This design was run with modified .lib files in place of the original ASAP7 PDK's. Gate delays, capacitances and power were changed (see the excerpt below), so these are not the results of the original ASAP7. The PDK's .lef, .gds and wire RC files are unchanged.

==> src/rtl/alu_pkg.sv <==
// Shared definitions for the ALU and the command sequencer.
// Covers opcodes, class-flag bit positions and the sequencer FSM encoding.
package alu_pkg;

   localparam logic [3:0] OP_ADD    = 4'b0000;
   localparam logic [3:0] OP_SUB    = 4'b0001;
   localparam logic [3:0] OP_MUL    = 4'b0010;
   localparam logic [3:0] OP_DIV    = 4'b0011;
   localparam logic [3:0] OP_AND    = 4'b0100;
   localparam logic [3:0] OP_OR     = 4'b0101;
   localparam logic [3:0] OP_XOR    = 4'b0110;
   localparam logic [3:0] OP_NOT    = 4'b0111;
   localparam logic [3:0] OP_CMP_EQ = 4'b1000;
   localparam logic [3:0] OP_CMP_NE = 4'b1001;
   localparam logic [3:0] OP_CMP_LT = 4'b1010;
   localparam logic [3:0] OP_CMP_GT = 4'b1011;
   localparam logic [3:0] OP_SHR    = 4'b1100;
   localparam logic [3:0] OP_ROR    = 4'b1101;
   localparam logic [3:0] OP_SHL    = 4'b1110;
   localparam logic [3:0] OP_RSVD   = 4'b1111;

   localparam int unsigned FLAG_ARITH = 0;
   localparam int unsigned FLAG_LOGIC = 1;
   localparam int unsigned FLAG_CMP   = 2;
   localparam int unsigned FLAG_SHIFT = 3;

   typedef enum logic [1:0] {
      StIdle  = 2'b00,
      StIssue = 2'b01,
      StCapt  = 2'b10,
      StResp  = 2'b11
   } seq_state_e;

   // Commands the sequencer answers locally instead of issuing to the ALU.
   function automatic logic is_bad_cmd(input logic [3:0] func, input logic b_is_zero);
      return (func == OP_RSVD) || ((func == OP_DIV) && b_is_zero);
   endfunction

endpackage

==> src/rtl/alu_cmd_sequencer.sv <==
// Command sequencer in front of a registered ALU: issues one operation at a time,
// captures the result and returns a tagged response with error screening.
module alu_cmd_sequencer
   import alu_pkg::*;
#(
   parameter int unsigned N     = 16,
   parameter int unsigned TAG_W = 4,
   parameter int unsigned CNT_W = 16
) (
   input  logic             clk,
   input  logic             rst_n,
   input  logic             cmd_valid,
   output logic             cmd_ready,
   input  logic [N-1:0]     cmd_a,
   input  logic [N-1:0]     cmd_b,
   input  logic [3:0]       cmd_func,
   input  logic [TAG_W-1:0] cmd_tag,
   output logic [N-1:0]     alu_a,
   output logic [N-1:0]     alu_b,
   output logic [3:0]       alu_func,
   input  logic [N-1:0]     alu_out,
   input  logic             alu_carry,
   input  logic [3:0]       alu_flags,
   output logic             rsp_valid,
   input  logic             rsp_ready,
   output logic [N-1:0]     rsp_data,
   output logic             rsp_carry,
   output logic [3:0]       rsp_flags,
   output logic             rsp_err,
   output logic [TAG_W-1:0] rsp_tag,
   output logic [CNT_W-1:0] op_count,
   output logic [CNT_W-1:0] err_count
);

   seq_state_e state_q, state_d;

   logic [N-1:0]     alu_a_q, alu_b_q;
   logic [3:0]       alu_func_q;
   logic [N-1:0]     rsp_data_q;
   logic             rsp_carry_q;
   logic [3:0]       rsp_flags_q;
   logic             rsp_err_q;
   logic [TAG_W-1:0] rsp_tag_q;
   logic [CNT_W-1:0] op_count_q, err_count_q;

   logic bad_cmd;
   logic load_issue;
   logic load_bad;
   logic load_capt;
   logic rsp_done;

   assign bad_cmd = is_bad_cmd(cmd_func, cmd_b == '0);

   always_comb begin
      state_d    = state_q;
      load_issue = 1'b0;
      load_bad   = 1'b0;
      load_capt  = 1'b0;
      rsp_done   = 1'b0;
      case (state_q)
         StIdle: begin
            if (cmd_valid) begin
               if (bad_cmd) begin
                  load_bad = 1'b1;
                  state_d  = StResp;
               end else begin
                  load_issue = 1'b1;
                  state_d    = StIssue;
               end
            end
         end
         StIssue: state_d = StCapt;
         StCapt: begin
            load_capt = 1'b1;
            state_d   = StResp;
         end
         StResp: begin
            if (rsp_ready) begin
               rsp_done = 1'b1;
               state_d  = StIdle;
            end
         end
         default: state_d = StIdle;
      endcase
   end

   always_ff @(posedge clk) begin
      if (!rst_n) begin
         state_q <= StIdle;
      end else begin
         state_q <= state_d;
      end
   end

   // ALU operand registers are only written on a good accept, so a screened
   // command leaves the ALU inputs untouched.
   always_ff @(posedge clk) begin
      if (!rst_n) begin
         alu_a_q    <= '0;
         alu_b_q    <= '0;
         alu_func_q <= '0;
      end else if (load_issue) begin
         alu_a_q    <= cmd_a;
         alu_b_q    <= cmd_b;
         alu_func_q <= cmd_func;
      end
   end

   always_ff @(posedge clk) begin
      if (!rst_n) begin
         rsp_data_q  <= '0;
         rsp_carry_q <= 1'b0;
         rsp_flags_q <= '0;
         rsp_err_q   <= 1'b0;
         rsp_tag_q   <= '0;
      end else if (load_bad) begin
         rsp_data_q  <= '1;
         rsp_carry_q <= 1'b0;
         rsp_flags_q <= '0;
         rsp_err_q   <= 1'b1;
         rsp_tag_q   <= cmd_tag;
      end else if (load_issue) begin
         rsp_tag_q   <= cmd_tag;
      end else if (load_capt) begin
         rsp_data_q  <= alu_out;
         rsp_carry_q <= alu_carry;
         rsp_flags_q <= alu_flags;
         rsp_err_q   <= 1'b0;
      end
   end

   // Statistics stick at all-ones rather than wrapping.
   always_ff @(posedge clk) begin
      if (!rst_n) begin
         op_count_q  <= '0;
         err_count_q <= '0;
      end else if (rsp_done) begin
         if (rsp_err_q) begin
            if (err_count_q != '1) err_count_q <= err_count_q + 1'b1;
         end else begin
            if (op_count_q != '1) op_count_q <= op_count_q + 1'b1;
         end
      end
   end

   assign cmd_ready = (state_q == StIdle);
   assign rsp_valid = (state_q == StResp);
   assign alu_a     = alu_a_q;
   assign alu_b     = alu_b_q;
   assign alu_func  = alu_func_q;
   assign rsp_data  = rsp_data_q;
   assign rsp_carry = rsp_carry_q;
   assign rsp_flags = rsp_flags_q;
   assign rsp_err   = rsp_err_q;
   assign rsp_tag   = rsp_tag_q;
   assign op_count  = op_count_q;
   assign err_count = err_count_q;

endmodule

==> config.mk <==
export PLATFORM = asap7
export DESIGN_NAME = alu_cmd_sequencer
export DESIGN_NICKNAME = d
export VERILOG_FILES = /design/src/rtl/alu_pkg.sv /design/src/rtl/alu_cmd_sequencer.sv
export SDC_FILE = /design/constraint.sdc
export NUM_CORES = 1
export LEC_CHECK = 0
export ABC_AREA = 1
export BC_NLDM_LIB_FILES = /design/modified/asap7sc7p5t_AO_RVT_FF_nldm_211120.lib /design/modified/asap7sc7p5t_INVBUF_RVT_FF_nldm_220122.lib /design/modified/asap7sc7p5t_OA_RVT_FF_nldm_211120.lib /design/modified/asap7sc7p5t_SIMPLE_RVT_FF_nldm_211120.lib /design/modified/asap7sc7p5t_SEQ_RVT_FF_nldm_220123.lib
export BUFFER_PORTS_ARGS = -buffer_cell BUFx2_ASAP7_75t_R
export CORE_MARGIN = 1
export CORE_UTILIZATION = 35
export CORNER = BC
export CTS_CLUSTER_SIZE = 10
export DETAILED_ROUTE_END_ITERATION = 12
export PLACE_DENSITY_LB_ADDON = 0.15
export SYNTH_ARGS = -nofsm -noshare
export SYNTH_HDL_FRONTEND = slang
export SYNTH_SLANG_ARGS = --single-unit
==> constraint.sdc <==
# times in ps, capacitances in fF
create_clock -name clk -period 260 [get_ports clk]
set_clock_uncertainty 10 [all_clocks]
set_input_delay 26 -clock clk [delete_from_list [all_inputs] [get_ports clk]]
set_output_delay 26 -clock clk [all_outputs]
set_load 1 [all_outputs]
==> asap7_excerpts/config.mk <==
# From asap7/config.mk (excerpt)
# The design's config.mk overrides what is set with ?=.
export DONT_USE_CELLS          = *x1p*_ASAP7* *xp*_ASAP7*
export DONT_USE_CELLS          += SDF* ICG*
export MIN_ROUTING_LAYER       ?= M2
export MIN_CLK_ROUTING_LAYER   ?= M4
export MAX_ROUTING_LAYER       ?= M7
==> asap7_excerpts/tech.lef <==
# From asap7/lef/asap7_tech_1x_201209.lef (excerpt)
LAYER M1
  TYPE ROUTING ;
  DIRECTION VERTICAL ;
  PITCH 0.036 ;
  WIDTH 0.018 ;
END M1
LAYER M2
  TYPE ROUTING ;
  DIRECTION HORIZONTAL ;
  WIDTH 0.018 ;
  PITCH 0.045 0.036 ;
END M2
LAYER M3
  TYPE ROUTING ;
  DIRECTION VERTICAL ;
  PITCH 0.036 ;
  WIDTH 0.018 ;
END M3
LAYER M4
  TYPE ROUTING ;
  DIRECTION HORIZONTAL ;
  PITCH 0.048 ;
  WIDTH 0.024 ;
END M4
LAYER M5
  TYPE ROUTING ;
  DIRECTION VERTICAL ;
  PITCH 0.048 ;
  WIDTH 0.024 ;
END M5
LAYER M6
  TYPE ROUTING ;
  DIRECTION HORIZONTAL ;
  PITCH 0.064 ;
  WIDTH 0.032 ;
END M6
LAYER M7
  TYPE ROUTING ;
  DIRECTION VERTICAL ;
  PITCH 0.064 ;
  WIDTH 0.032 ;
  TYPE ROUTING ;
  DIRECTION VERTICAL ;
END M7
# From asap7/lef/asap7sc7p5t_28_R_1x_220121a.lef (excerpt)
SITE asap7sc7p5t
  CLASS CORE ;
  SIZE 0.054 BY 0.270 ;
END asap7sc7p5t
==> asap7_excerpts/setRC.tcl <==
# From asap7/setRC.tcl (excerpt)
# Resistance in kohm and capacitance in fF, per um of wire. Final timing uses extracted values instead.
set_layer_rc -layer M2 -resistance 4.62311E-02 -capacitance 1.84542E-01
set_layer_rc -layer M3 -resistance 3.63251E-02 -capacitance 1.53955E-01
set_layer_rc -layer M4 -resistance 2.03083E-02 -capacitance 1.89434E-01
set_layer_rc -layer M5 -resistance 1.93005E-02 -capacitance 1.71593E-01
set_layer_rc -layer M6 -resistance 1.18619E-02 -capacitance 1.76146E-01
set_layer_rc -layer M7 -resistance 1.25311E-02 -capacitance 1.47030E-01
set_wire_rc -signal -resistance 3.23151E-02 -capacitance 1.73323E-01
set_wire_rc -clock -resistance 5.13971E-02 -capacitance 1.44549E-01
==> asap7_excerpts/modified/cells.lib <==
/* Modified .lib (not the original ASAP7 values) */
/* Excerpt of the modified library that the flow read. Cells: for some kinds of gate, the type with
   the most total area after synthesis (run 1). It also covers part of the worst setup path after
   synthesis (run 1). Delay tables are given for some arcs of that path, cut to the rows and columns
   near its slews and loads. Further tables are examples, with their first few index points only.
   Units and nominal conditions, the same in each file, are given once. Other cells, attributes and
   tables are omitted. */
/* /design/modified/asap7sc7p5t_AO_RVT_FF_nldm_211120.lib (modified) */
library (asap7sc7p5t_AO_RVT_FF_nldm_211120) {
  delay_model : table_lookup;
  capacitive_load_unit (1,ff);
  leakage_power_unit : "1pW";
  time_unit : "1ps";
  voltage_unit : "1V";
  input_threshold_pct_fall : 50;
  input_threshold_pct_rise : 50;
  nom_voltage : 0.77;
  output_threshold_pct_fall : 50;
  output_threshold_pct_rise : 50;
  slew_lower_threshold_pct_fall : 10;
  slew_lower_threshold_pct_rise : 10;
  slew_upper_threshold_pct_fall : 90;
  slew_upper_threshold_pct_rise : 90;
  lu_table_template (delay_template_7x7_x1) {
    variable_1 : input_net_transition;
    variable_2 : total_output_net_capacitance;
  }
  power_lut_template (power_template_7x7_x1) {
    variable_1 : input_transition_time;
    variable_2 : total_output_net_capacitance;
  }
  cell (AOI21x1_ASAP7_75t_R) {
    area : 0.11664;
    leakage_power () {
      value : 193.094;
    }
    pin (Y) {
      direction : output;
      function : "(!A1 * !B) + (!A2 * !B)";
      max_capacitance : 23.04;
      timing () {
        related_pin : "A1";
        timing_sense : negative_unate;
        timing_type : combinational;
        cell_fall (delay_template_7x7_x1) {
          index_1 ("10, 20");
          index_2 ("0.36, 0.72, 1.44");
          values ( \
            "7.04467, 7.99784, 9.61861", \
            "8.78024, 9.97921, 12.1443" \
          );
        }
      }
      internal_power () {
        related_pin : "B";
        when : "(!A1 * !A2)";
        rise_power (power_template_7x7_x1) {
          index_1 ("5, 10, 20");
          index_2 ("0.36, 0.72, 1.44");
          values ( \
            "0.548912, 0.556994, 0.565393", \
            "0.539674, 0.544158, 0.552067", \
            "0.546849, 0.548452, 0.55133" \
          );
        }
      }
    }
    pin (A1) {
      direction : input;
      capacitance : 1.58693;
      rise_capacitance : 1.5658;
      fall_capacitance : 1.58693;
    }
    pin (A2) {
      direction : input;
      capacitance : 1.39491;
      rise_capacitance : 1.39372;
      fall_capacitance : 1.39491;
    }
    pin (B) {
      direction : input;
      capacitance : 1.58927;
      rise_capacitance : 1.58927;
      fall_capacitance : 1.58609;
    }
  }
}
/* /design/modified/asap7sc7p5t_INVBUF_RVT_FF_nldm_220122.lib (modified) */
library (asap7sc7p5t_INVBUF_RVT_FF_nldm_211120) {
  lu_table_template (delay_template_7x7_x1) {
    variable_1 : input_net_transition;
    variable_2 : total_output_net_capacitance;
  }
  power_lut_template (power_template_7x7_x1) {
    variable_1 : input_transition_time;
    variable_2 : total_output_net_capacitance;
  }
  cell (BUFx2_ASAP7_75t_R) {
    area : 0.0729;
    leakage_power () {
      value : 112.202;
    }
    pin (Y) {
      direction : output;
      function : "A";
      max_capacitance : 92.16;
      timing () {
        related_pin : "A";
        timing_sense : positive_unate;
        timing_type : combinational;
        cell_rise (delay_template_7x7_x1) {
          index_1 ("5, 10, 20");
          index_2 ("2.88, 5.76, 11.52");
          values ( \
            "13.9341, 17.7071, 24.8463", \
            "15.3473, 19.1227, 26.2606", \
            "17.8482, 21.6139, 28.7508" \
          );
        }
      }
    }
    pin (A) {
      direction : input;
      capacitance : 0.744384;
      rise_capacitance : 0.744384;
      fall_capacitance : 0.743951;
    }
  }
  cell (INVx1_ASAP7_75t_R) {
    area : 0.04374;
    leakage_power () {
      value : 59.0353;
    }
    pin (Y) {
      direction : output;
      function : "!A";
      max_capacitance : 46.08;
      timing () {
        related_pin : "A";
        timing_sense : negative_unate;
        timing_type : combinational;
        cell_fall (delay_template_7x7_x1) {
          index_1 ("10, 20, 40");
          index_2 ("1.44, 2.88");
          values ( \
            "9.60342, 13.7573", \
            "12.2938, 17.3743", \
            "15.7502, 22.6201" \
          );
        }
      }
      internal_power () {
        related_pin : "A";
        rise_power (power_template_7x7_x1) {
          index_1 ("5, 10, 20");
          index_2 ("0.72, 1.44");
          values ( \
            "0.159236, 0.163999", \
            "0.153317, 0.156183", \
            "0.155385, 0.156505" \
          );
        }
      }
    }
    pin (A) {
      direction : input;
      capacitance : 0.69739;
      rise_capacitance : 0.697352;
      fall_capacitance : 0.69739;
    }
  }
}
/* /design/modified/asap7sc7p5t_OA_RVT_FF_nldm_211120.lib (modified) */
library (asap7sc7p5t_OA_RVT_FF_nldm_211120) {
  lu_table_template (delay_template_7x7_x1) {
    variable_1 : input_net_transition;
    variable_2 : total_output_net_capacitance;
  }
  cell (OAI21x1_ASAP7_75t_R) {
    area : 0.11664;
    leakage_power () {
      value : 149.267;
    }
    pin (Y) {
      direction : output;
      function : "(!A1 * !A2) + (!B)";
      max_capacitance : 46.08;
      timing () {
        related_pin : "A1";
        timing_sense : negative_unate;
        timing_type : combinational;
        cell_rise (delay_template_7x7_x1) {
          index_1 ("20, 40");
          index_2 ("0.72, 1.44, 2.88, 5.76");
          values ( \
            "10.1285, 12.1578, 15.623, 22.0405", \
            "13.1006, 15.7403, 20.1878, 27.693" \
          );
        }
      }
    }
    pin (A1) {
      direction : input;
      capacitance : 1.48705;
      rise_capacitance : 1.48705;
      fall_capacitance : 1.4699;
    }
    pin (A2) {
      direction : input;
      capacitance : 1.2947;
      rise_capacitance : 1.29313;
      fall_capacitance : 1.2947;
    }
    pin (B) {
      direction : input;
      capacitance : 1.65467;
      rise_capacitance : 1.65392;
      fall_capacitance : 1.65467;
    }
  }
}
/* /design/modified/asap7sc7p5t_SIMPLE_RVT_FF_nldm_211120.lib (modified) */
library (asap7sc7p5t_SIMPLE_RVT_FF_nldm_250407) {
  lu_table_template (delay_template_7x7) {
    variable_1 : input_net_transition;
    variable_2 : total_output_net_capacitance;
  }
  cell (AND2x2_ASAP7_75t_R) {
    area : 0.08748;
    cell_leakage_power : 233.043;
    leakage_power () {
      value : 233.043;
    }
    pin (Y) {
      direction : output;
      function : "(A * B)";
      max_capacitance : 92.16;
    }
    pin (A) {
      direction : input;
      capacitance : 0.701253;
      rise_capacitance : 0.701253;
      fall_capacitance : 0.687253;
    }
    pin (B) {
      direction : input;
      capacitance : 0.715494;
      rise_capacitance : 0.714412;
      fall_capacitance : 0.715494;
    }
  }
  cell (AND3x1_ASAP7_75t_R) {
    area : 0.08748;
    pin (Y) {
      direction : output;
      function : "(A * B * C)";
      max_capacitance : 46.08;
      timing () {
        related_pin : "B";
        timing_sense : positive_unate;
        timing_type : combinational;
        cell_rise (delay_template_7x7) {
          index_1 ("40, 80, 160");
          index_2 ("0.72, 1.44");
          values ( \
            "29.6317, 33.1987", \
            "34.8892, 38.5269", \
            "42.2574, 46.1316" \
          );
        }
      }
    }
    pin (A) {
      direction : input;
      capacitance : 0.810119;
      rise_capacitance : 0.809003;
      fall_capacitance : 0.810119;
    }
    pin (B) {
      direction : input;
      capacitance : 0.759434;
      rise_capacitance : 0.759434;
      fall_capacitance : 0.745582;
    }
    pin (C) {
      direction : input;
      capacitance : 0.800317;
      rise_capacitance : 0.800317;
      fall_capacitance : 0.785513;
    }
  }
  cell (NAND2x1_ASAP7_75t_R) {
    area : 0.08748;
    cell_leakage_power : 143.855;
    leakage_power () {
      value : 143.855;
    }
    pin (Y) {
      direction : output;
      function : "(!A) + (!B)";
      max_capacitance : 46.08;
      timing () {
        related_pin : "A";
        timing_sense : negative_unate;
        timing_type : combinational;
        cell_rise (delay_template_7x7) {
          index_1 ("5, 10");
          index_2 ("0.72, 1.44");
          values ( \
            "9.53858, 12.0014", \
            "11.5546, 14.0321" \
          );
        }
      }
    }
    pin (A) {
      direction : input;
      capacitance : 0.992662;
      rise_capacitance : 0.992662;
      fall_capacitance : 0.961685;
    }
    pin (B) {
      direction : input;
      capacitance : 0.994106;
      rise_capacitance : 0.992625;
      fall_capacitance : 0.994106;
    }
  }
  cell (NOR2x1_ASAP7_75t_R) {
    area : 0.08748;
    cell_leakage_power : 57.7999;
    leakage_power () {
      value : 57.7999;
    }
    pin (Y) {
      direction : output;
      function : "(!A * !B)";
      max_capacitance : 46.08;
      timing () {
        related_pin : "A";
        timing_sense : negative_unate;
        timing_type : combinational;
        cell_rise (delay_template_7x7) {
          index_1 ("5, 10, 20");
          index_2 ("0.72, 1.44");
          values ( \
            "7.55087, 9.65316", \
            "8.90717, 11.0766", \
            "10.6545, 13.241" \
          );
        }
      }
    }
    pin (A) {
      direction : input;
      capacitance : 1.26375;
      rise_capacitance : 1.22119;
      fall_capacitance : 1.26375;
    }
    pin (B) {
      direction : input;
      capacitance : 1.28086;
      rise_capacitance : 1.28086;
      fall_capacitance : 1.27859;
    }
  }
  cell (OR3x1_ASAP7_75t_R) {
    area : 0.08748;
    cell_leakage_power : 117.947;
    leakage_power () {
      value : 117.947;
    }
    pin (Y) {
      direction : output;
      function : "(A) + (B) + (C)";
      max_capacitance : 46.08;
      timing () {
        related_pin : "A";
        timing_sense : positive_unate;
        timing_type : combinational;
        cell_rise (delay_template_7x7) {
          index_1 ("5, 10, 20");
          index_2 ("0.72, 1.44, 2.88");
          values ( \
            "8.18813, 9.8942, 13.092", \
            "9.3416, 11.0498, 14.2537", \
            "10.9172, 12.65, 15.8977" \
          );
        }
      }
    }
    pin (A) {
      direction : input;
      capacitance : 0.68638;
      rise_capacitance : 0.68638;
      fall_capacitance : 0.68509;
    }
    pin (B) {
      direction : input;
      capacitance : 0.643846;
      rise_capacitance : 0.631533;
      fall_capacitance : 0.643846;
    }
    pin (C) {
      direction : input;
      capacitance : 0.678581;
      rise_capacitance : 0.664821;
      fall_capacitance : 0.678581;
    }
  }
  cell (XOR2x2_ASAP7_75t_R) {
    area : 0.16038;
    cell_leakage_power : 413.226;
    leakage_power () {
      value : 413.226;
    }
    pin (Y) {
      direction : output;
      function : "(A * !B) + (!A * B)";
      max_capacitance : 92.16;
      timing () {
        related_pin : "A";
        timing_sense : non_unate;
        timing_type : combinational;
        cell_rise (delay_template_7x7) {
          index_1 ("5, 10");
          index_2 ("1.44, 2.88");
          values ( \
            "22.2974, 24.7928", \
            "23.7137, 26.2132" \
          );
        }
      }
    }
    pin (A) {
      direction : input;
      capacitance : 1.20495;
      rise_capacitance : 1.11165;
      fall_capacitance : 1.20495;
    }
    pin (B) {
      direction : input;
      capacitance : 1.30891;
      rise_capacitance : 1.30891;
      fall_capacitance : 1.30099;
    }
  }
}
/* /design/modified/asap7sc7p5t_SEQ_RVT_FF_nldm_220123.lib (modified) */
library (asap7sc7p5t_SEQ_RVT_FF_nldm_220123) {
  lu_table_template (delay_template_7x7) {
    variable_1 : input_net_transition;
    variable_2 : total_output_net_capacitance;
  }
  power_lut_template (passive_power_template_7x1) {
    variable_1 : input_transition_time;
  }
  cell (DFFHQNx1_ASAP7_75t_R) {
    area : 0.2916;
    leakage_power () {
      value : 352.633;
    }
    pin (QN) {
      direction : output;
      function : "IQN";
      max_capacitance : 46.08;
      timing () {
        related_pin : "CLK";
        timing_sense : non_unate;
        timing_type : rising_edge;
        cell_rise (delay_template_7x7) {
          index_1 ("5, 10, 20");
          index_2 ("5.76, 11.52, 23.04");
          values ( \
            "65.5949, 85.8619, 124.478", \
            "67.5758, 87.8595, 126.461", \
            "70.8518, 91.1172, 129.731" \
          );
        }
      }
    }
    pin (CLK) {
      direction : input;
      capacitance : 0.642072;
      rise_capacitance : 0.636462;
      fall_capacitance : 0.642072;
      internal_power () {
        when : "(!D * !QN)";
        fall_power (passive_power_template_7x1) {
          index_1 ("5, 10");
          values ( \
            "1.1752, 1.16571" \
          );
        }
      }
    }
    pin (D) {
      direction : input;
      capacitance : 0.76426;
      rise_capacitance : 0.76426;
      fall_capacitance : 0.761685;
    }
    ff (IQN,IQNN) {
      clocked_on : "CLK";
      next_state : "!D";
    }
  }
}
The following results are with the modified .lib, not the original.
The excerpt's cells in the synthesized netlist (run 1)
- instances and area (cell type ; count ; total area (um2)):
    DFFHQNx1 ; 96 ; 27.994
    AOI21x1 ; 67 ; 7.815
    INVx1 ; 146 ; 6.386
    OAI21x1 ; 53 ; 6.182
    NOR2x1 ; 52 ; 4.549
    OR3x1 ; 39 ; 3.412
    NAND2x1 ; 28 ; 2.449
    BUFx2 ; 33 ; 2.406
    XOR2x2 ; 8 ; 1.283
    AND2x2 ; 2 ; 0.175
    AND3x1 ; 1 ; 0.087
    other types (12) ; 120 ; 11.868
    total ; 645 ; 74.606

Worst setup path after synthesis (run 1), arc by arc
Ideal clock, no wire load.
- path type: register -> register
- clock arrival at the launching flip-flop: 0.0 ps
- arc by arc (cell type ; timing arc ; edges ; input slew (ps) ; output load (fF) ; arc delay (ps)):
    DFFHQNx1 ; CLK->QN ; rise->rise ; 0.0 ; 6.43 ; 66.0
    AND3x1 ; B->Y ; rise->rise ; 58.1 ; 0.74 ; 32.1
    BUFx2 ; A->Y ; rise->rise ; 13.6 ; 7.42 ; 22.1
    INVx1 ; A->Y ; rise->fall ; 22.9 ; 1.49 ; 13.0
    BUFx2 ; A->Y ; fall->fall ; 15.6 ; 7.33 ; 22.7
    BUFx2 ; A->Y ; fall->fall ; 19.4 ; 14.70 ; 31.8
    OAI21x1 ; A1->Y ; fall->rise ; 35.9 ; 1.57 ; 15.4
    AOI21x1 ; A1->Y ; rise->fall ; 18.7 ; 0.76 ; 9.9
- data arrival time: 212.9 ps
- required time: 234.6 ps
- path slack: 21.7 ps

The following results are with the modified .lib, not the original.
==> run_summary.xml, run 1 <==
<?xml version="1.0" encoding="UTF-8"?>
<metrics>
  <group name="clock_tree">
    <metric name="worstSkewPairLatency" unit="ps">49</metric>
    <metric name="ctsHtreeMaxLevel" unit="">3</metric>
    <metric name="post_cts_hold_buffer_count" unit="">124</metric>
    <metric name="clk_path_buf_depth" unit="">2</metric>
    <metric name="post_cts_resized" unit="">0</metric>
    <metric name="numClockSinks" unit="">96</metric>
    <metric name="cts_inserted_buffers" unit="">9</metric>
    <metric name="cts-root-buf" unit="">BUFx4</metric>
    <metric name="cts_tree" unit="">built</metric>
    <metric name="post_cts.repair.setup_buffers" unit="">0</metric>
    <metric name="cts.reportedPaths.clkPinSlew" unit="ps">23</metric>
  </group>
  <group name="timing">
    <metric name="slew_viol_final" unit="">0</metric>
    <metric name="final_hold_viol_count" unit="">0</metric>
    <metric name="hold-worst-slack" unit="ps">3.04</metric>
    <metric name="unrepaired_setup_endpoints_after_global_routing" unit="">no</metric>
    <metric name="final_min_period_over_clock_period" unit="%">88.4</metric>
    <metric name="fin_setup_tns" unit="ps">0</metric>
    <metric name="final_period_minus_worst_setup_slack" unit="ps">230</metric>
    <metric name="postLayoutSetupSlackWorst" unit="ps">30.1</metric>
    <metric name="final_setup_vio_count" unit="">0</metric>
    <metric name="max_freq" unit="MHz">4350</metric>
    <metric name="worstMarginPinSlew" unit="ps">111</metric>
    <metric name="worst_slew_margin_rel" unit="%">65.4</metric>
  </group>
  <group name="layout">
    <metric name="fin_area" unit="um2">99.6</metric>
    <metric name="layout_common_cells" unit="">BUFx2 (284), INVx1 (145), DFFHQNx1 (96)</metric>
    <metric name="antenna_cells" unit="">0</metric>
    <metric name="multiInputGateArea" unit="um2">37.3</metric>
    <metric name="nets" unit="">993</metric>
    <metric name="mostFrequentLayoutCell" unit="">BUFx2</metric>
    <metric name="finalNonFillerCells" unit="">1039</metric>
    <metric name="drive_above_1_share" unit="%">42.7</metric>
    <metric name="areaGrowthSynthToFinish" unit="%">33.6</metric>
    <metric name="fill_cell_count" unit="">1123</metric>
    <metric name="final-seq-area" unit="um2">28.0</metric>
  </group>
  <group name="detailed_routing">
    <metric name="route.detailed.wl_per_inst" unit="um">1.65</metric>
    <metric name="routed-via-count" unit="">6255</metric>
    <metric name="dr.first_iter.drc_count" unit="">126</metric>
    <metric name="final_antenna_net_count" unit="">0</metric>
    <metric name="drt_pre_antenna_iters" unit="">4</metric>
    <metric name="route.detailed.drc" unit="">0</metric>
    <metric name="via_per_inst" unit="">6.02</metric>
    <metric name="wirelength" unit="um">1710</metric>
  </group>
  <group name="power_and_ir_drop">
    <metric name="leakage" unit="nW">110</metric>
    <metric name="powerDensity" unit="mW/mm2">17300</metric>
    <metric name="max-vdd-ir-drop" unit="uV">4310</metric>
  </group>
  <group name="floorplanning">
    <metric name="num_io_pins" unit="">161</metric>
    <metric name="design.die.area" unit="um2">276</metric>
    <metric name="die_height" unit="um">16.6</metric>
    <metric name="initial_utilization" unit="%">35.9</metric>
    <metric name="die_x" unit="um">16.6</metric>
    <metric name="placement_rows" unit="">53</metric>
    <metric name="core_area" unit="um2">208</metric>
  </group>
  <group name="synth">
    <metric name="post_synth_instance_area" unit="um2">74.6</metric>
    <metric name="yosys_warning_total" unit="">1</metric>
    <metric name="yosysSeqAreaShare" unit="%">37.5</metric>
    <metric name="synth_nets" unit="">710</metric>
    <metric name="synth_area_per_cell" unit="um2">0.116</metric>
    <metric name="synthCells" unit="">645</metric>
    <metric name="netlist-cell-type-count" unit="">23</metric>
    <metric name="synth_seq_cells" unit="">96</metric>
  </group>
  <group name="critical_path">
    <metric name="cp_data_arrival_time" unit="ps">253</metric>
    <metric name="path_cells" unit="">BUFx3, INVx2, NAND2x2, BUFx6f, NOR2x1, AO21x1, AOI21x1</metric>
    <metric name="cp_slowest_stage_delay" unit="ps">62</metric>
    <metric name="worstSetupPathType" unit="">flip-flop to flip-flop</metric>
    <metric name="slowest_cell_on_the_critical_path" unit="">DFFHQNx1</metric>
    <metric name="worst_setup_path_end_kind" unit="">flip-flop</metric>
    <metric name="worstSetupStartpointType" unit="">flip-flop</metric>
    <metric name="worst-r2r-cell-count" unit="">7</metric>
    <metric name="path_buf_inv" unit="">3</metric>
    <metric name="path_depth" unit="">7</metric>
    <metric name="critical-path-top-delay-family" unit="">flip-flops</metric>
    <metric name="critical_path_peak_fanout" unit="">37</metric>
    <metric name="critical_path_rt" unit="ps">283</metric>
  </group>
  <group name="placed_design">
    <metric name="placed_cells_incl_taps" unit="">899</metric>
    <metric name="placement.io_buffers" unit="">160</metric>
    <metric name="pre_cts_slack" unit="ps">29.6</metric>
    <metric name="dp_hpwl" unit="um">1250</metric>
    <metric name="gp_weighted_congestion" unit="">0.568</metric>
    <metric name="placedInstanceArea" unit="um2">89.1</metric>
  </group>
  <group name="global_route">
    <metric name="grt_first_pass_wirelength" unit="um">2830</metric>
    <metric name="grt_usage" unit="%">7.74</metric>
    <metric name="grt_remaining_overflow" unit="">0</metric>
    <metric name="grt_pass1_vias" unit="">6288</metric>
    <metric name="grt_start_max_net_pins" unit="">42</metric>
  </group>
  <group name="outcome">
    <metric name="run_status" unit="">finished clean</metric>
  </group>
  <group name="worst_hold_path">
    <metric name="hold_path_depth" unit="">5</metric>
    <metric name="min-delay-path-class" unit="">input pin to flip-flop</metric>
  </group>
  <group name="job">
    <metric name="maxCapViolCount" unit="">0</metric>
  </group>
</metrics>
[cell usage after synthesis (all sizes together)]
cell type	n	share of area [%]
INV	149	8.8
DFFHQN	96	38
AOI21	67	10
OAI21	53	8.3
NOR2	52	6.1
OR3	39	4.6
OA21	38	5.2
BUF	37	3.7
NAND2	30	3.7
OR4	25	3.4
AO21	24	2.8
OR2	14	1.6
XOR2	8	1.7
OA211	4	0.63
OR5	3	0.47
AND2	2	0.23
AND3	1	0.12
NAND3	1	0.21
NOR3	1	0.21
XNOR2	1	0.21
[worst paths after layout]
path,from,to,slack [ps]
hold reg to reg,op_count[15]$_SDFFE_PN0P_,op_count[15]$_SDFFE_PN0P_,41
hold / removal,cmd_func[0],alu_func[0]$_SDFFE_PN0P_,3
setup reg to reg,state_q[1]$_SDFFE_PN0P_,rsp_data[13]$_SDFFE_PN0P_,30
setup / recovery,state_q[1]$_SDFFE_PN0P_,rsp_data[13]$_SDFFE_PN0P_,30
[routing by layer]
layer	global-route usage [%]	vias to the layer above	wire, um
M7	0	-	0
M6	0	0	0
M5	2.90	0	77
M4	2.77	91	145
M3	15.2	313	796
M2	17.0	3242	693
M1	-	2609	-
[flip-flops by register name, indices dropped and copies added, names as in the netlist]
register and cells:
rsp_flags 4, rsp_data 16, err_count 16, alu_a 16, state_q 2, rsp_carry 1
op_count 16, alu_b 16, rsp_tag 4, alu_func 4, rsp_err 1
[where the power goes]
part           total [mW]  internal (mW)  leakage, nW  switching, mW
Sequential          0.979          0.965         36.8         0.0141
Clock               0.365          0.129         1.59          0.236
Combinational       0.375          0.200         71.3          0.175
Total                1.72           1.29          110          0.425
[logic make-up after synthesis]
kind of cell              count (synthesis)  share of synthesized area, %
AOI/OAI and AO/OA                       186                          27.4
xor gates and xnor gates                  9                          1.93
buffers and inverters                   186                          12.5
DFF                                      96                          37.5
and+or+nand+nor                         168                          20.7
[metrics by stage]
| step | total power [mW] | util (%) |
|---|---|---|
| floorplan | 1.24 | - |
| global placement | 1.33 | 42.9 |
| detailed placement | 1.34 | 42.9 |
| CTS | 1.73 | 47.9 |
| global route | 1.76 | 47.9 |
| finish | 1.72 | 47.9 |
[area by class of cell]
type | instances | area share, %
clock buffers | 9 | 0.922
clock inverters | 7 | 0.556
inverters | 149 | 6.63
multi-input cells | 363 | 37.4
flip-flops and latches | 96 | 28.1
repair buffers | 309 | 23.3
well taps | 106 | 3.10
[worst min-delay path, cell delays in order]
cell and delay (ps):
BUFx2 10, BUFx2 12, INVx1 10, OR3x1 12
AOI21x1 7
No activity file was read; power rests on OpenSTA's default activity.
==> run 2: changes to the inputs <==
--- a/config.mk
+++ b/config.mk
@@ -9,7 +9,7 @@
 export BC_NLDM_LIB_FILES = /design/modified/asap7sc7p5t_AO_RVT_FF_nldm_211120.lib /design/modified/asap7sc7p5t_INVBUF_RVT_FF_nldm_220122.lib /design/modified/asap7sc7p5t_OA_RVT_FF_nldm_211120.lib /design/modified/asap7sc7p5t_SIMPLE_RVT_FF_nldm_211120.lib /design/modified/asap7sc7p5t_SEQ_RVT_FF_nldm_220123.lib
 export BUFFER_PORTS_ARGS = -buffer_cell BUFx2_ASAP7_75t_R
 export CORE_MARGIN = 1
-export CORE_UTILIZATION = 35
+export CORE_UTILIZATION = 54
 export CORNER = BC
 export CTS_CLUSTER_SIZE = 10
 export DETAILED_ROUTE_END_ITERATION = 12
The following results are with the modified .lib, not the original.
==> run 2 against run 1 <==
  * Combinational power decreased by 1%
  * Sequential power about the same
  * Register-to-register slack got worse by 2 ps
  * Critical path type unchanged
  * Critical endpoint is now err_count[1]$_SDFFE_PN0P_
  * Wire length decreased by 5.3%
  * First-iteration DRC count decreased by 34%
  * Die area decreased by 31%
==> run_summary.xml, run 2 (synthesis results as in run 1) <==
<?xml version="1.0" encoding="UTF-8"?>
<metrics>
  <group name="outcome">
    <metric name="run_status" unit="">finished clean</metric>
  </group>
  <group name="placed_design">
    <metric name="placed_cells_incl_taps" unit="">878</metric>
    <metric name="dp_hpwl" unit="um">1160</metric>
    <metric name="gp_weighted_congestion" unit="">0.567</metric>
    <metric name="placement.io_buffers" unit="">160</metric>
    <metric name="pre_cts_slack" unit="ps">26.8</metric>
  </group>
  <group name="detailed_routing">
    <metric name="m3WireLength" unit="um">782</metric>
    <metric name="route.detailed.drc" unit="">0</metric>
    <metric name="wl_m2" unit="um">591</metric>
    <metric name="via_per_inst" unit="">6.30</metric>
    <metric name="route.detailed.wl_per_inst" unit="um">1.61</metric>
    <metric name="final_antenna_net_count" unit="">0</metric>
    <metric name="routed-via-count" unit="">6328</metric>
    <metric name="drt_pre_antenna_iters" unit="">3</metric>
    <metric name="dr.first_iter.drc_count" unit="">83</metric>
    <metric name="wirelength" unit="um">1620</metric>
    <metric name="m4_wirelength" unit="um">159</metric>
  </group>
  <group name="layout">
    <metric name="mostFrequentLayoutCell" unit="">BUFx2</metric>
    <metric name="areaGrowthSynthToFinish" unit="%">31.0</metric>
    <metric name="fill_cell_count" unit="">713</metric>
    <metric name="final_core_util" unit="%">71.8</metric>
    <metric name="nets" unit="">978</metric>
    <metric name="layout_common_cells" unit="">BUFx2 (270), INVx1 (146), DFFHQNx1 (96)</metric>
    <metric name="finalNonFillerCells" unit="">1004</metric>
    <metric name="antenna_cells" unit="">0</metric>
    <metric name="drive_above_1_share" unit="%">41.6</metric>
  </group>
  <group name="power_and_ir_drop">
    <metric name="powerDensity" unit="mW/mm2">17400</metric>
    <metric name="leakage" unit="nW">108</metric>
    <metric name="max-vdd-ir-drop" unit="uV">7230</metric>
  </group>
  <group name="clock_tree">
    <metric name="cts_tree" unit="">built</metric>
    <metric name="cts_inserted_buffers" unit="">9</metric>
    <metric name="cts-root-buf" unit="">BUFx4</metric>
    <metric name="clk_path_buf_depth" unit="">2</metric>
    <metric name="cts.reportedPaths.clkPinSlew" unit="ps">21</metric>
    <metric name="ctsHtreeMaxLevel" unit="">3</metric>
    <metric name="post_cts_resized" unit="">0</metric>
    <metric name="worstSkewPairLatency" unit="ps">48</metric>
    <metric name="numClockSinks" unit="">96</metric>
  </group>
  <group name="global_route">
    <metric name="grt_first_pass_wirelength" unit="um">2680</metric>
    <metric name="grt_usage" unit="%">10.7</metric>
    <metric name="grt_remaining_overflow" unit="">0</metric>
    <metric name="grt_start_max_net_pins" unit="">43</metric>
    <metric name="grt_pass1_vias" unit="">6194</metric>
  </group>
  <group name="timing">
    <metric name="final_period_minus_worst_setup_slack" unit="ps">232</metric>
    <metric name="max_freq" unit="MHz">4310</metric>
    <metric name="final_hold_viol_count" unit="">0</metric>
    <metric name="final_min_period_over_clock_period" unit="%">89.3</metric>
    <metric name="worstMarginPinSlew" unit="ps">99.1</metric>
    <metric name="unrepaired_setup_endpoints_after_global_routing" unit="">no</metric>
    <metric name="fin_setup_tns" unit="ps">0</metric>
    <metric name="worst_slew_margin_rel" unit="%">69.0</metric>
    <metric name="slew_viol_final" unit="">0</metric>
    <metric name="final_setup_vio_count" unit="">0</metric>
    <metric name="postLayoutSetupSlackWorst" unit="ps">27.9</metric>
  </group>
  <group name="critical_path">
    <metric name="path_depth" unit="">6</metric>
    <metric name="worst-r2r-cell-count" unit="">6</metric>
    <metric name="path_buf_inv" unit="">2</metric>
    <metric name="slowest_cell_on_the_critical_path" unit="">DFFHQNx1</metric>
    <metric name="source_of_the_worst_register_to_register_timing_path" unit="">state_q[1]$_SDFFE_PN0P_</metric>
    <metric name="worst_setup_path_end_kind" unit="">flip-flop</metric>
    <metric name="worst_r2r_endpoint" unit="">err_count[1]$_SDFFE_PN0P_</metric>
    <metric name="endpoint" unit="">err_count[1]$_SDFFE_PN0P_</metric>
    <metric name="path_cells" unit="">OR4x1, INVx1, OAI21x1, BUFx3, OR2x2, AOI21x1</metric>
    <metric name="critical_path_peak_fanout" unit="">20</metric>
    <metric name="regToRegSetupSlack" unit="ps">28</metric>
    <metric name="critical-path-top-delay-family" unit="">simple AND/OR/NAND/NOR gates</metric>
    <metric name="cp_data_arrival_time" unit="ps">255</metric>
    <metric name="worstSetupStartpointType" unit="">flip-flop</metric>
    <metric name="cp_slowest_stage_delay" unit="ps">60</metric>
    <metric name="critical_path_rt" unit="ps">283</metric>
    <metric name="worstSetupPathType" unit="">flip-flop to flip-flop</metric>
    <metric name="crit_start" unit="">state_q[1]$_SDFFE_PN0P_</metric>
  </group>
  <group name="floorplanning">
    <metric name="placement_rows" unit="">43</metric>
    <metric name="die_height" unit="um">13.8</metric>
    <metric name="die_x" unit="um">13.8</metric>
    <metric name="core_area" unit="um2">136</metric>
    <metric name="num_io_pins" unit="">161</metric>
    <metric name="design.die.area" unit="um2">189</metric>
    <metric name="initial_utilization" unit="%">54.8</metric>
  </group>
  <group name="job">
    <metric name="maxCapViolCount" unit="">0</metric>
  </group>
  <group name="worst_hold_path">
    <metric name="min-delay-path-class" unit="">input pin to flip-flop</metric>
  </group>
</metrics>
==> run 2: cell count changes in the layout (fill, tap and decap cells not counted), sizes merged <==
cell	previous run	this run
BUF	318	303
==> run 2: how the worst min path moves through the flow <==
stage	slack, ps	start	endpoint	depth (start not counted)
after global routing	0.2	alu_out[10]	rsp_data[10]$_SDFFE_PN0P_	5
after floorplan	17	cmd_tag[3]	rsp_tag[3]$_SDFFE_PN0P_	1
after detailed placement	28	cmd_tag[0]	rsp_tag[0]$_SDFFE_PN0P_	2
after CTS	0.1	alu_out[0]	rsp_data[0]$_SDFFE_PN0P_	5
final	1	alu_out[7]	rsp_data[7]$_SDFFE_PN0P_	5
after global placement	28	cmd_tag[2]	rsp_tag[2]$_SDFFE_PN0P_	2
==> run 2: metrics by stage <==
step                      total power [mW]  area (um2)  hold WS (ps)
after global routing                  1.73        97.7         0.193
after CTS                             1.70        97.6         0.148
after detailed placement              1.34        88.3          28.4
final                                 1.70        97.7          1.13
after floorplan                       1.24        74.6          17.5
after global placement                1.33        88.3          28.3
==> run 2: what timing repair did <==
| action | CTS | global route |
|---|---|---|
| endpoints found under the hold margin | 72 | 1 |
| hold buffers | 109 | 1 |
| setup buffers | 0 | 0 |
==> run 2: where the power goes <==
group	internal, mW	total [mW]	switching (mW)
registers	0.965	0.980	0.0144
logic	0.196	0.371	0.175
clock network	0.124	0.345	0.220
==> run 2: layout make-up <==
cell class | count | area (um2) | share of cell area, %
Multi-Input combinational cell | 363 | 37.3 | 38.2
Clock inverter | 7 | 0.437 | 0.448
Timing Repair Buffer | 294 | 22.0 | 22.5
Tap cell | 86 | 2.51 | 2.57
Clock buffer | 9 | 0.919 | 0.940
Inverter | 149 | 6.60 | 6.76
Sequential cell | 96 | 28.0 | 28.6
==> run 2: metal layers <==
metal	vias up	track usage, %	part of all wire, %
M6	0	0	0
M1	2579	-	-
M2	3283	22.1	36
M5	0	4.80	5.4
M7	-	0	0
M4	102	4.12	9.8
M3	364	21.2	48
==> run 2: tightest hold or removal path, cell delays in order <==
cell     delay (ps)
BUFx2            10
BUFx2            12
NOR2x1            8
AO21x1           12
AOI21x1           8
